`src/rtl/regfile_pkg.sv`:
```
// Shared types and defaults for the scoreboarded register file.
package regfile_pkg;
   typedef enum logic {RF_INIT, RF_RUN} rf_state_e;

   localparam int XLEN_DEF  = 32;
   localparam int NREGS_DEF = 32;
   localparam int AW_DEF    = $clog2(NREGS_DEF);

   typedef logic [AW_DEF-1:0] rf_addr_t;
endpackage

```
`src/rtl/regfile_scoreboard.sv`:
```
// Pending-register tracking and sticky protocol-error detection.
module regfile_scoreboard
   import regfile_pkg::*;
#(
   parameter int NREGS = NREGS_DEF,
   localparam int AW   = $clog2(NREGS)
) (
   input  logic             clk,
   input  logic             rst,
   input  logic             run_i,
   input  logic             issue_valid_i,
   input  logic [AW-1:0]    issue_rd_i,
   input  logic             wb_valid_i,
   input  logic [AW-1:0]    wb_rd_i,
   output logic [NREGS-1:0] busy_vec_o,
   output logic             err_o
);
   logic [NREGS-1:0] busy_q, busy_d;
   logic             err_q, err_d;
   logic             wb_hit, iss_hit;

   // x0 writes/issues are no-ops, so they can never be a protocol error.
   assign wb_hit  = run_i && wb_valid_i && (wb_rd_i != '0);
   assign iss_hit = run_i && issue_valid_i && (issue_rd_i != '0);

   always_comb begin
      busy_d = busy_q;
      err_d  = err_q;
      if (wb_hit) begin
         if (!busy_q[wb_rd_i]) err_d = 1'b1;
         busy_d[wb_rd_i] = 1'b0;
      end
      // Issue applied after wb so a same-cycle reallocation leaves the bit set.
      if (iss_hit) begin
         if (busy_q[issue_rd_i] && !(wb_hit && (wb_rd_i == issue_rd_i))) err_d = 1'b1;
         busy_d[issue_rd_i] = 1'b1;
      end
      busy_d[0] = 1'b0;
   end

   always_ff @(posedge clk or posedge rst) begin
      if (rst) begin
         busy_q <= '0;
         err_q  <= 1'b0;
      end else begin
         busy_q <= busy_d;
         err_q  <= err_d;
      end
   end

   assign busy_vec_o = busy_q;
   assign err_o      = err_q;
endmodule

```
`src/rtl/regfile_sb.sv`:
```
// Multi-read-port register file with write-back bypass, scoreboard and
// post-reset clearing sequence (array itself carries no reset).
module regfile_sb
   import regfile_pkg::*;
#(
   parameter int XLEN  = XLEN_DEF,
   parameter int NREGS = NREGS_DEF,
   parameter int NRD   = 2,
   localparam int AW   = $clog2(NREGS)
) (
   input  logic                      clk,
   input  logic                      rst,
   output logic                      init_done,
   input  logic [NRD-1:0][AW-1:0]    rd_addr,
   output logic [NRD-1:0][XLEN-1:0]  rd_data,
   output logic [NRD-1:0]            rd_ready,
   input  logic                      issue_valid,
   input  logic [AW-1:0]             issue_rd,
   input  logic                      wb_valid,
   input  logic [AW-1:0]             wb_rd,
   input  logic [XLEN-1:0]           wb_data,
   output logic [NREGS-1:0]          busy_vec,
   output logic                      err
);
   rf_state_e        state_q, state_d;
   logic [AW-1:0]    ptr_q, ptr_d;
   logic             wr_en;
   logic [AW-1:0]    wr_addr;
   logic [XLEN-1:0]  wr_data;
   logic [XLEN-1:0]  mem_q [NREGS];
   logic             run;

   assign run       = (state_q == RF_RUN);
   assign init_done = run;

   always_ff @(posedge clk or posedge rst) begin
      if (rst) begin
         state_q <= RF_INIT;
         ptr_q   <= AW'(1);
      end else begin
         state_q <= state_d;
         ptr_q   <= ptr_d;
      end
   end

   // Single array write port, shared by the clearing sweep and write-back.
   always_comb begin
      state_d = state_q;
      ptr_d   = ptr_q;
      wr_en   = 1'b0;
      wr_addr = ptr_q;
      wr_data = '0;
      case (state_q)
         RF_INIT: begin
            wr_en = 1'b1;
            ptr_d = ptr_q + AW'(1);
            if (ptr_q == AW'(NREGS - 1)) state_d = RF_RUN;
         end
         RF_RUN: begin
            if (wb_valid && (wb_rd != '0)) begin
               wr_en   = 1'b1;
               wr_addr = wb_rd;
               wr_data = wb_data;
            end
         end
         default: state_d = RF_INIT;
      endcase
   end

   always_ff @(posedge clk) begin
      if (wr_en) mem_q[wr_addr] <= wr_data;
   end

   regfile_scoreboard #(.NREGS(NREGS)) u_sb (
      .clk           (clk),
      .rst           (rst),
      .run_i         (run),
      .issue_valid_i (issue_valid),
      .issue_rd_i    (issue_rd),
      .wb_valid_i    (wb_valid),
      .wb_rd_i       (wb_rd),
      .busy_vec_o    (busy_vec),
      .err_o         (err)
   );

   for (genvar i = 0; i < NRD; i++) begin : g_rd
      logic byp;
      assign byp         = wb_valid && (wb_rd == rd_addr[i]);
      assign rd_data[i]  = (!run || (rd_addr[i] == '0)) ? '0 :
                           byp ? wb_data : mem_q[rd_addr[i]];
      assign rd_ready[i] = run && ((rd_addr[i] == '0) || byp || !busy_vec[rd_addr[i]]);
   end
endmodule

```
`config.mk`:
```
export PLATFORM = ihp-sg13g2
export DESIGN_NAME = regfile_sb
export DESIGN_NICKNAME = d
export VERILOG_FILES = /design/src/rtl/regfile_pkg.sv /design/src/rtl/regfile_scoreboard.sv /design/src/rtl/regfile_sb.sv
export SDC_FILE = /design/constraint.sdc
export NUM_CORES = 1
export LEC_CHECK = 0
export BUFFER_PORTS_ARGS = -buffer_cell sg13g2_buf_2
export CORE_ASPECT_RATIO = 1.25
export CORE_UTILIZATION = 25
export DETAILED_ROUTE_END_ITERATION = 7
export GPL_TIMING_DRIVEN = 0
export HOLD_SLACK_MARGIN = 0.1
export PLACE_DENSITY_LB_ADDON = 0.25
export SETUP_SLACK_MARGIN = 0.02
export SLEW_MARGIN = 5
export SYNTH_ARGS = -nofsm -noshare
export SYNTH_HDL_FRONTEND = slang
export SYNTH_SLANG_ARGS = --single-unit
```
`constraint.sdc`:
```
create_clock -name clk -period 1.9 [get_ports clk]
set_input_delay 0.38 -clock clk [delete_from_list [all_inputs] [get_ports clk]]
set_output_delay 0.38 -clock clk [all_outputs]
set_load 0.005 [all_outputs]
```
-- After elaboration in Yosys (flattened, before gate mapping)
Memories as Yosys holds them, arrays and structs flattened.
Index checks and enable logic that the tools add are counted.
- RAM bits: 1024
- memories: 1
- flip-flop bits (word level): 38
- word-level logic and storage cells: 79
- input bits: 56
- output and inout port bits: 100
- memory list (name ; words ; width ; read ports ; clocked after memory_dff ; wr ports ; line ; source):
    mem_q ; 32 ; 32 ; 2 ; 0 ; 1 ; regfile_sb.sv:30 ; logic [XLEN-1:0] mem_q [NREGS];
- mux-type cells: 32
- bitwise operators: 4
- eq/ne operators: 4
- $lt $le $gt $ge: 6
- reductions and logical operators: 27
- add/subtract/negate cells: 1
- operators with widths (operator ; number):
    $mux 32 ; 8
    $and 32x32->32 ; 1
    $not 32->32 ; 1
    $or 32x32->32 ; 1
    $lt 5x6->1 const B ; 4
    $bmux 1 s5 ; 4
    $eq 5x5->1 ; 3
    $mux 1 ; 15
    $logic_and 1x1->1 ; 13
    $demux 1 s5 ; 2
    $ge 5x1->1 const B ; 2
    $logic_not 5->1 ; 2
    $mux 5 ; 2
    $reduce_bool 5->1 ; 2
    $logic_or 1x1->1 ; 6
    $add 5x1->5 const B ; 1
    $eq 5x5->1 const B ; 1
    $logic_not 1->1 ; 4
    $pmux 1 s2 ; 1
    $not 1->1 ; 1

-- Longest topological paths before layout
Gate-level depths: netlist (run 1).
- depth after elaboration: 9
- depth in mapped cells: 12
- depth with buffers taken out: 6

-- Cells and area by module
From an unflattened synthesis (run 1), not the netlist that was laid out.
- cells, all modules: 5309
- area, all modules: 109310.8 um2
- by module, submodules not included (module ; times used ; area an instance (um2) ; sequential area each (um2) ; cells each):
    regfile_sb ; 1 ; 105511.5 ; 50458.5 ; 5074
    regfile_scoreboard ; 1 ; 3799.3 ; 1567.6 ; 235

-- Least setup slack after synthesis (run 1)
OpenSTA, ideal clock, no wires.
- path type: input to output
- start: input rd_addr[5] (netlist bit)
- end: output rd_data[62] (netlist bit)
- path slack: 0.099 ns
- data arrival time: 1.421 ns
- path buffers: 4
- required time: 1.520 ns
- stages on the path: 8
- cell sequence: buf_4 buf_4 buf_4 buf_4 mux4_1 a21oi_1 a22oi_1 a21o_1
- RTL lines (item ; line ; source):
    start: declaration ; regfile_sb.sv:14 ; input logic [NRD-1:0][AW-1:0] rd_addr,
    end: declaration ; regfile_sb.sv:15 ; output logic [NRD-1:0][XLEN-1:0] rd_data,

==> results of run 1 <==
==> stage by stage <==
step	setup TNS, ps	hold slack [ps]	util	power, mW
after global routing	-90820	122	0.345	63.8
after global placement	-107130	273	0.271	38.4
after CTS	-41800	113	0.334	62.0
after detailed placement	-971450	278	0.279	39.0
after floorplan	0	264	-	35.8
final	-49330	283	0.345	62.9
==> power breakdown <==
group          internal [mW]  switching (mW)
registers               31.7           0.586
logic                   3.86            4.43
clock network           14.3            7.94
total                   49.9            13.0
==> cell type report <==
cell class              instances  share of cell area
plain buffers                 623              0.0843
repair buffers               1008               0.132
clock buffers                 187              0.0565
diodes                          2           0.0000725
multi-input cells            3533               0.330
tie cells                    1025              0.0495
clock inverters                 1           0.0000483
flip-flops and latches       1062               0.346
inverters                      20             0.00117
==> worst paths after layout <==
check	endpoint	startpoint
worst min register to register	mem_q[0][6]$_DFFE_PP_	mem_q[0][6]$_DFFE_PP_
min in group asynchronous	u_sb.busy_vec_o[23]$_DFF_PP0_	rst
worst max register to register	mem_q[13][28]$_DFFE_PP_	init_done$_DFF_PP0_
worst max-delay path	rd_data[6]	rd_addr[0]
max in group asynchronous	u_sb.busy_vec_o[20]$_DFF_PP0_	rst
worst min-delay path	mem_q[0][6]$_DFFE_PP_	mem_q[0][6]$_DFFE_PP_
==> cells in the final DEF (no fill, tap or decap), types with 16 or more instances in the layout <==
master    count
a21o_1       33
a21oi_1      40
a221oi_1     47
a22oi_1     124
and2_1       75
buf_1       370
buf_16      518
buf_2       341
buf_4       242
buf_8       344
dfrbpq_1   1059
mux2_1      442
mux4_1      460
nand2_1     802
nand2_2      52
nand2b_1     43
nand3_1      53
nand4_1      25
nor2_1      158
nor2_2       58
nor2b_1      16
nor3_1       26
nor4_2       44
o21ai_1     883
or2_1        56
tiehi      1024
==> flip-flops by register name, summed over array words and instances (netlist names) <==
name	count
ptr_q	5
u_sb.busy_vec_o	31
mem_q	1024
u_sb.err_o	1
init_done	1
==> logic make-up after synthesis <==
group / share of synthesized area
compound gates: 0.101
xor+xnor: 0.00266
buf+inv: 0.0796
flops: 0.476
mux: 0.235
other cells: 0.000133
simple gates: 0.105
==> worst reg2reg max path, stage delays in order, from the launching register on <==
cell and delay, ps:
dfrbpq_2 190, buf_8 80, buf_16 70, buf_16 70, buf_8 60, nand3_1 80, or2_1 140, buf_8 80
buf_16 80, o21ai_1 60, buf_4 140, buf_8 80, buf_8 70, nand3_1 110, buf_8 130, buf_16 110
buf_8 100, buf_8 80, buf_8 100, o21ai_1 90
==> per-layer routing <==
layer / up-vias / part of all wire / track usage
Metal1: 23800 / - / -
Metal2: 28800 / 0.42 / 0.312
Metal3: 4546 / 0.42 / 0.216
Metal4: 363 / 0.15 / 0.0389
Metal5: - / 0.0079 / 0.000776
==> what timing repair did <==
action / CTS / global route
gates resized for setup: 1791 / 380
pin swaps: 194 / 154
endpoints found under the setup margin: 1077 / 631
hold endpoints to repair: 3 / 3
setup buffers: 210 / 162
hold buffers: 1 / 2
==> impl_metrics.py, run 1 <==
metrics = {
    "clocking": {
        "cts_buffer_depth": 4,
        "cts_sinks": 1062,
        "cts_tree": "built",
        "insertion_delay_ps": 460,
        "cts_buffers": 182,
        "htree_levels": 5,
        "root_buffer": "buf_16",
        "clk_pin_slew_ps": 20,
    },
    "placed_design": {
        "place_ws_ps": -3900,
        "placed_cell_area_mm2": 0.122,
        "dp_hpwl_um": 438000,
        "gp_congestion": 0.543,
        "portBuffers": 132,
        "dp_cells": 6952,
    },
    "routing": {
        "drtPass1Iterations": 6,
        "drt_iter0_markers": 7992,
        "drt-metal2-wl_um": 230000,
        "antenna_left": 0,
        "drt-total-wl_um": 542000,
        "wl_metal3_um": 229000,
        "viasPerCell": 7.71,
        "metal4WireLength_um": 79200,
        "post_drt_wl_per_cell_um": 72.7,
        "drc": 0,
        "vias": 57600,
    },
    "critical_path": {
        "required_ps": 1520,
        "r2r_cells": 19,
        "crit_arrival_ps": 2580,
        "worst-path-max-fanout": 8,
        "cp_num_cells": 12,
        "cp_slowest_cell": "o21ai_1",
        "crit_path_max_incr_delay_ps": 520,
        "crit_buf_inv": 8,
        "end_kind": "output port",
        "criticalPathCategory": "in -> out",
        "cp_top_family": "buffers and inverters",
        "path_cells": "buf_16, buf_16, inv_1, buf_8, buf_8, buf_4, buf_8, a221oi_1, o21ai_1, nand4_1, o21ai_1, buf_2",
        "r2r_slack_ps": -140,
        "crit_top_cell": "buf_8",
        "worstSetupStartpointType": "input pin",
    },
    "timing": {
        "drv_fanout": 2,
        "finalCritPeriodShare": 1.56,
        "finalCriticalPeriod_ps": 2960,
        "final-hold-violation-count": 0,
        "worst_pin_slew_ps": 628,
        "setup_violations": 306,
        "fin_ws_ps": -1060,
        "rsz0062_at_grt": "yes",
        "max-slew-margin-rel": 0.750,
        "slew_viol_final": 0,
        "fin_worst_skew_ps": 19.9,
        "max_clock_freq_mhz": 338,
    },
    "hold_path": {
        "hold_depth": 1,
        "hp-class": "reg -> reg",
    },
    "run_status": {
        "outcome": "finished, violations left",
        "violations": "max-fanout violations, negative setup slack",
    },
    "synthesis": {
        "yosysTopAreaCell": "dfrbpq_1",
        "avgSynthCellArea_um2": 20.7,
        "seq_area_frac_synth": 0.476,
        "ys_warn_count": 1,
        "synthCells": 5280,
        "syn_area_mm2": 0.109,
        "yosys-top-cells-count": "1062 x dfrbpq_1, 883 x o21ai_1, 851 x nand2_1, 460 x mux4_1, 450 x mux2_1",
        "synth_area_leaders": "dfrbpq_1 48%, mux4_1 16%, mux2_1 7.5%",
        "yosysUniqueCellTypes": 37,
        "synth.top_cell.area_share": 0.476,
        "yosys_register_bits": 1062,
        "synthFlopType": "dfrbpq_1",
        "yosysMostFrequentCell": "dfrbpq_1",
    },
    "run": {
        "cap_violations": 0,
    },
    "layout": {
        "ff_latch_area_mm2": 0.0520,
        "fin_cells": 7461,
        "multiInputGateArea_mm2": 0.0496,
        "drive_gt1_frac": 0.223,
        "num-nets-final": 7511,
        "finish.instance_area_mm2": 0.150,
        "syn_to_final_growth_pct": 37.4,
        "fill_cells": 27100,
    },
    "floorplanning": {
        "start_util": 0.251,
        "core_mm2": 0.436,
        "die_area_mm2": 0.485,
        "die_h_um": 774,
        "floorplan.rows": 195,
        "fp.dieW_um": 626,
        "pin_count": 156,
        "tapCellCount": 0,
    },
    "global_routing": {
        "grt_pass1_vias": 51700,
        "grt_overflow": 0,
        "antenna_found_initial": 10,
        "grt_pass1_wl_um": 672000,
        "grt_use_total": 0.139,
        "grt_max_degree": 17,
    },
    "power": {
        "peakVddDrop_mv": 12.4,
        "power_density_mw_per_mm2": 419,
        "power.leakage_nw": 19100,
    },
}
Power figures use the tool's default switching activity.
==> run 2, diff against run 1 <==
SYNTH_HIERARCHICAL = 1   (was unset)
==> impl_metrics.py, run 2 <==
metrics = {
    "run_status": {
        "outcome": "finished, violations left",
        "violations": "max-fanout violations, negative setup slack",
    },
    "critical_path": {
        "worstSetupStartpointType": "input pin",
        "crit_arrival_ps": 2080,
        "required_ps": 1520,
        "worst-path-max-fanout": 8,
        "end_kind": "output port",
        "criticalPathCategory": "in -> out",
    },
    "clocking": {
        "insertion_delay_ps": 460,
        "cts_buffers": 182,
        "cts_sinks": 1062,
        "root_buffer": "buf_16",
        "cts_buffer_depth": 4,
        "htree_levels": 5,
        "clk_pin_slew_ps": 20,
        "cts_tree": "built",
    },
    "routing": {
        "drc": 0,
        "vias": 56700,
        "viasPerCell": 7.57,
        "metal4WireLength_um": 83000,
        "drtPass1Iterations": 8,
        "wl_metal3_um": 218000,
        "drt_iter0_markers": 6922,
        "drt-metal2-wl_um": 222000,
        "antenna_left": 0,
        "drt-total-wl_um": 531000,
        "post_drt_wl_per_cell_um": 70.8,
    },
    "synthesis": {
        "seq_area_frac_synth": 0.476,
        "yosysUniqueCellTypes": 39,
        "yosysTopAreaCell": "dfrbpq_1",
        "avgSynthCellArea_um2": 20.6,
        "synth.top_cell.area_share": 0.476,
        "ys_warn_count": 4,
        "synthFlopType": "dfrbpq_1",
        "syn_area_mm2": 0.109,
        "yosys-top-cells-count": "1062 x dfrbpq_1, 944 x nand2_1, 838 x o21ai_1, 811 x mux2_1, 325 x mux4_1",
        "yosysMostFrequentCell": "dfrbpq_1",
        "synthCells": 5309,
        "synth_area_leaders": "dfrbpq_1 48%, mux2_1 13%, mux4_1 11%",
        "yosys_register_bits": 1062,
    },
    "floorplanning": {
        "die_area_mm2": 0.485,
        "pin_count": 156,
        "start_util": 0.251,
        "tapCellCount": 0,
        "floorplan.rows": 195,
        "core_mm2": 0.436,
        "fp.dieW_um": 626,
        "die_h_um": 774,
    },
    "timing": {
        "fin_worst_skew_ps": 17.8,
        "max_clock_freq_mhz": 406,
        "finalCritPeriodShare": 1.30,
        "finalCriticalPeriod_ps": 2460,
        "setup_violations": 66,
        "drv_fanout": 3,
        "rsz0062_at_grt": "yes",
        "fin_ws_ps": -562,
        "worst_pin_slew_ps": 470,
        "timing.hold.ws_ps": 246,
        "max-slew-margin-rel": 0.813,
        "slew_viol_final": 0,
        "final-hold-violation-count": 0,
    },
    "power": {
        "power_frac_clock": 0.360,
        "p_comb_frac": 0.120,
        "p_switching_mw": 12.4,
        "seqPwrFrac": 0.520,
        "p_sw_frac": 0.201,
        "power.leakage_nw": 19300,
        "peakVddDrop_mv": 22.0,
        "p_int_mw": 49.4,
        "power_density_mw_per_mm2": 418,
    },
    "global_routing": {
        "grt_pass1_vias": 51900,
        "grt_pass1_wl_um": 657000,
        "grt_max_degree": 17,
        "antenna_found_initial": 16,
        "grt_overflow": 0,
        "grt_use_total": 0.136,
    },
    "layout": {
        "largest_register_ffs": 1024,
        "regMostFlops": "mem_q",
        "syn_to_final_growth_pct": 35.3,
        "fill_cells": 27200,
        "final_common_cell": "dfrbpq_1",
        "drive_gt1_frac": 0.221,
        "multiInputGateArea_mm2": 0.0494,
        "utilization": 0.340,
        "final_cell_mix": "1043 x dfrbpq_1, 1024 x tiehi, 860 x nand2_1",
        "num-nets-final": 7540,
        "ff_latch_area_mm2": 0.0521,
    },
    "placed_design": {
        "portBuffers": 141,
        "gp_congestion": 0.518,
        "dp_hpwl_um": 425000,
        "place_ws_ps": -2550,
    },
    "run": {
        "cap_violations": 0,
    },
    "hold_path": {
        "hp-class": "in -> reg",
    },
}
-- run 2: power by group through the flow --
stage | combinational, mW | clock (mW) | sequential, mW
2_1_floorplan | 3.22 | 0 | 32.2
3_3_place_gp | 5.31 | 0 | 32.4
3_5_place_dp | 5.84 | 0 | 32.4
4_1_cts | 7.00 | 22.0 | 32.2
5_1_grt | 7.67 | 22.9 | 32.2
6_report | 7.42 | 22.3 | 32.2
-- run 2: critical path: stages --
cell and delay, ps:
buf_16 60, buf_16 70, buf_16 70, buf_1 150
buf_1 250, buf_1 350, a221oi_1 260, o21ai_1 320
buf_2 160
-- run 2: through the flow --
step	power, mW	instance area (um^2)	std cells	setup TNS, ps
6_report	61.9	148000	7493	-27860
4_1_cts	61.2	144000	7382	-30770
2_1_floorplan	35.4	117000	6332	0
5_1_grt	62.8	148000	7488	-36200
3_3_place_gp	37.7	118000	6473	-128780
3_5_place_dp	38.2	122000	6998	-1248470
-- run 2: layer usage --
layer	vias to the layer above	track usage	part of all wire
Metal5	-	0.00472	0.014
Metal4	416	0.0588	0.16
Metal3	4310	0.203	0.41
Metal2	28100	0.291	0.42
Metal1	23900	-	-
-- run 2: kinds of logic (layout without fill, tap and decap cells) --
family	after synthesis	count (layout)	synth area share
other	2	1030	0.000133
AND/OR/NAND/NOR	1263	1263	0.0913
AO/OA/AOI/OAI	1188	1188	0.106
flip-flops	1062	1062	0.476
XOR/XNOR	20	20	0.00266
buffers and inverters	638	1794	0.0763
multiplexers	1136	1136	0.248
-- run 2: timing repair --
action | in CTS | in global routing
setup buffers | 202 | 120
endpoints found under the hold margin | 3 | 1
setup endpoints to repair | 1078 | 829
resized for setup | 1669 | 347
hold buffers | 3 | 1
pin swaps | 174 | 130
-- run 2: final cells by class --
class / count / share of cell area
repair buffers: 985 / 0.121
tie cells: 1025 / 0.0503
clock inverters: 1 / 0.0000491
clock buffers: 187 / 0.0573
diodes: 5 / 0.000184
multi-input cells: 3607 / 0.334
inverters: 16 / 0.000687
plain buffers: 605 / 0.0845
flip-flops and latches: 1062 / 0.352
-- run 2: worst paths after layout --
| check | from | endpoint | slack (ps) | depth (start not counted) |
|---|---|---|---|---|
| min | wb_data[21] | mem_q[4][21]$_DFFE_PP_ | 250 | 4 |
| max reg2reg | init_done$_DFF_PP0_ | mem_q[1][30]$_DFFE_PP_ | 50 | 14 |
| max | rd_addr[3] | rd_data[22] | -560 | 9 |
| min in group asynchronous | rst | init_done$_DFF_PP0_ | 270 | 2 |
| max in group asynchronous | rst | u_sb/busy_vec_o[22]$_DFF_PP0_ | 970 | 5 |
| min reg2reg | mem_q[0][15]$_DFFE_PP_ | mem_q[0][15]$_DFFE_PP_ | 280 | 1 |
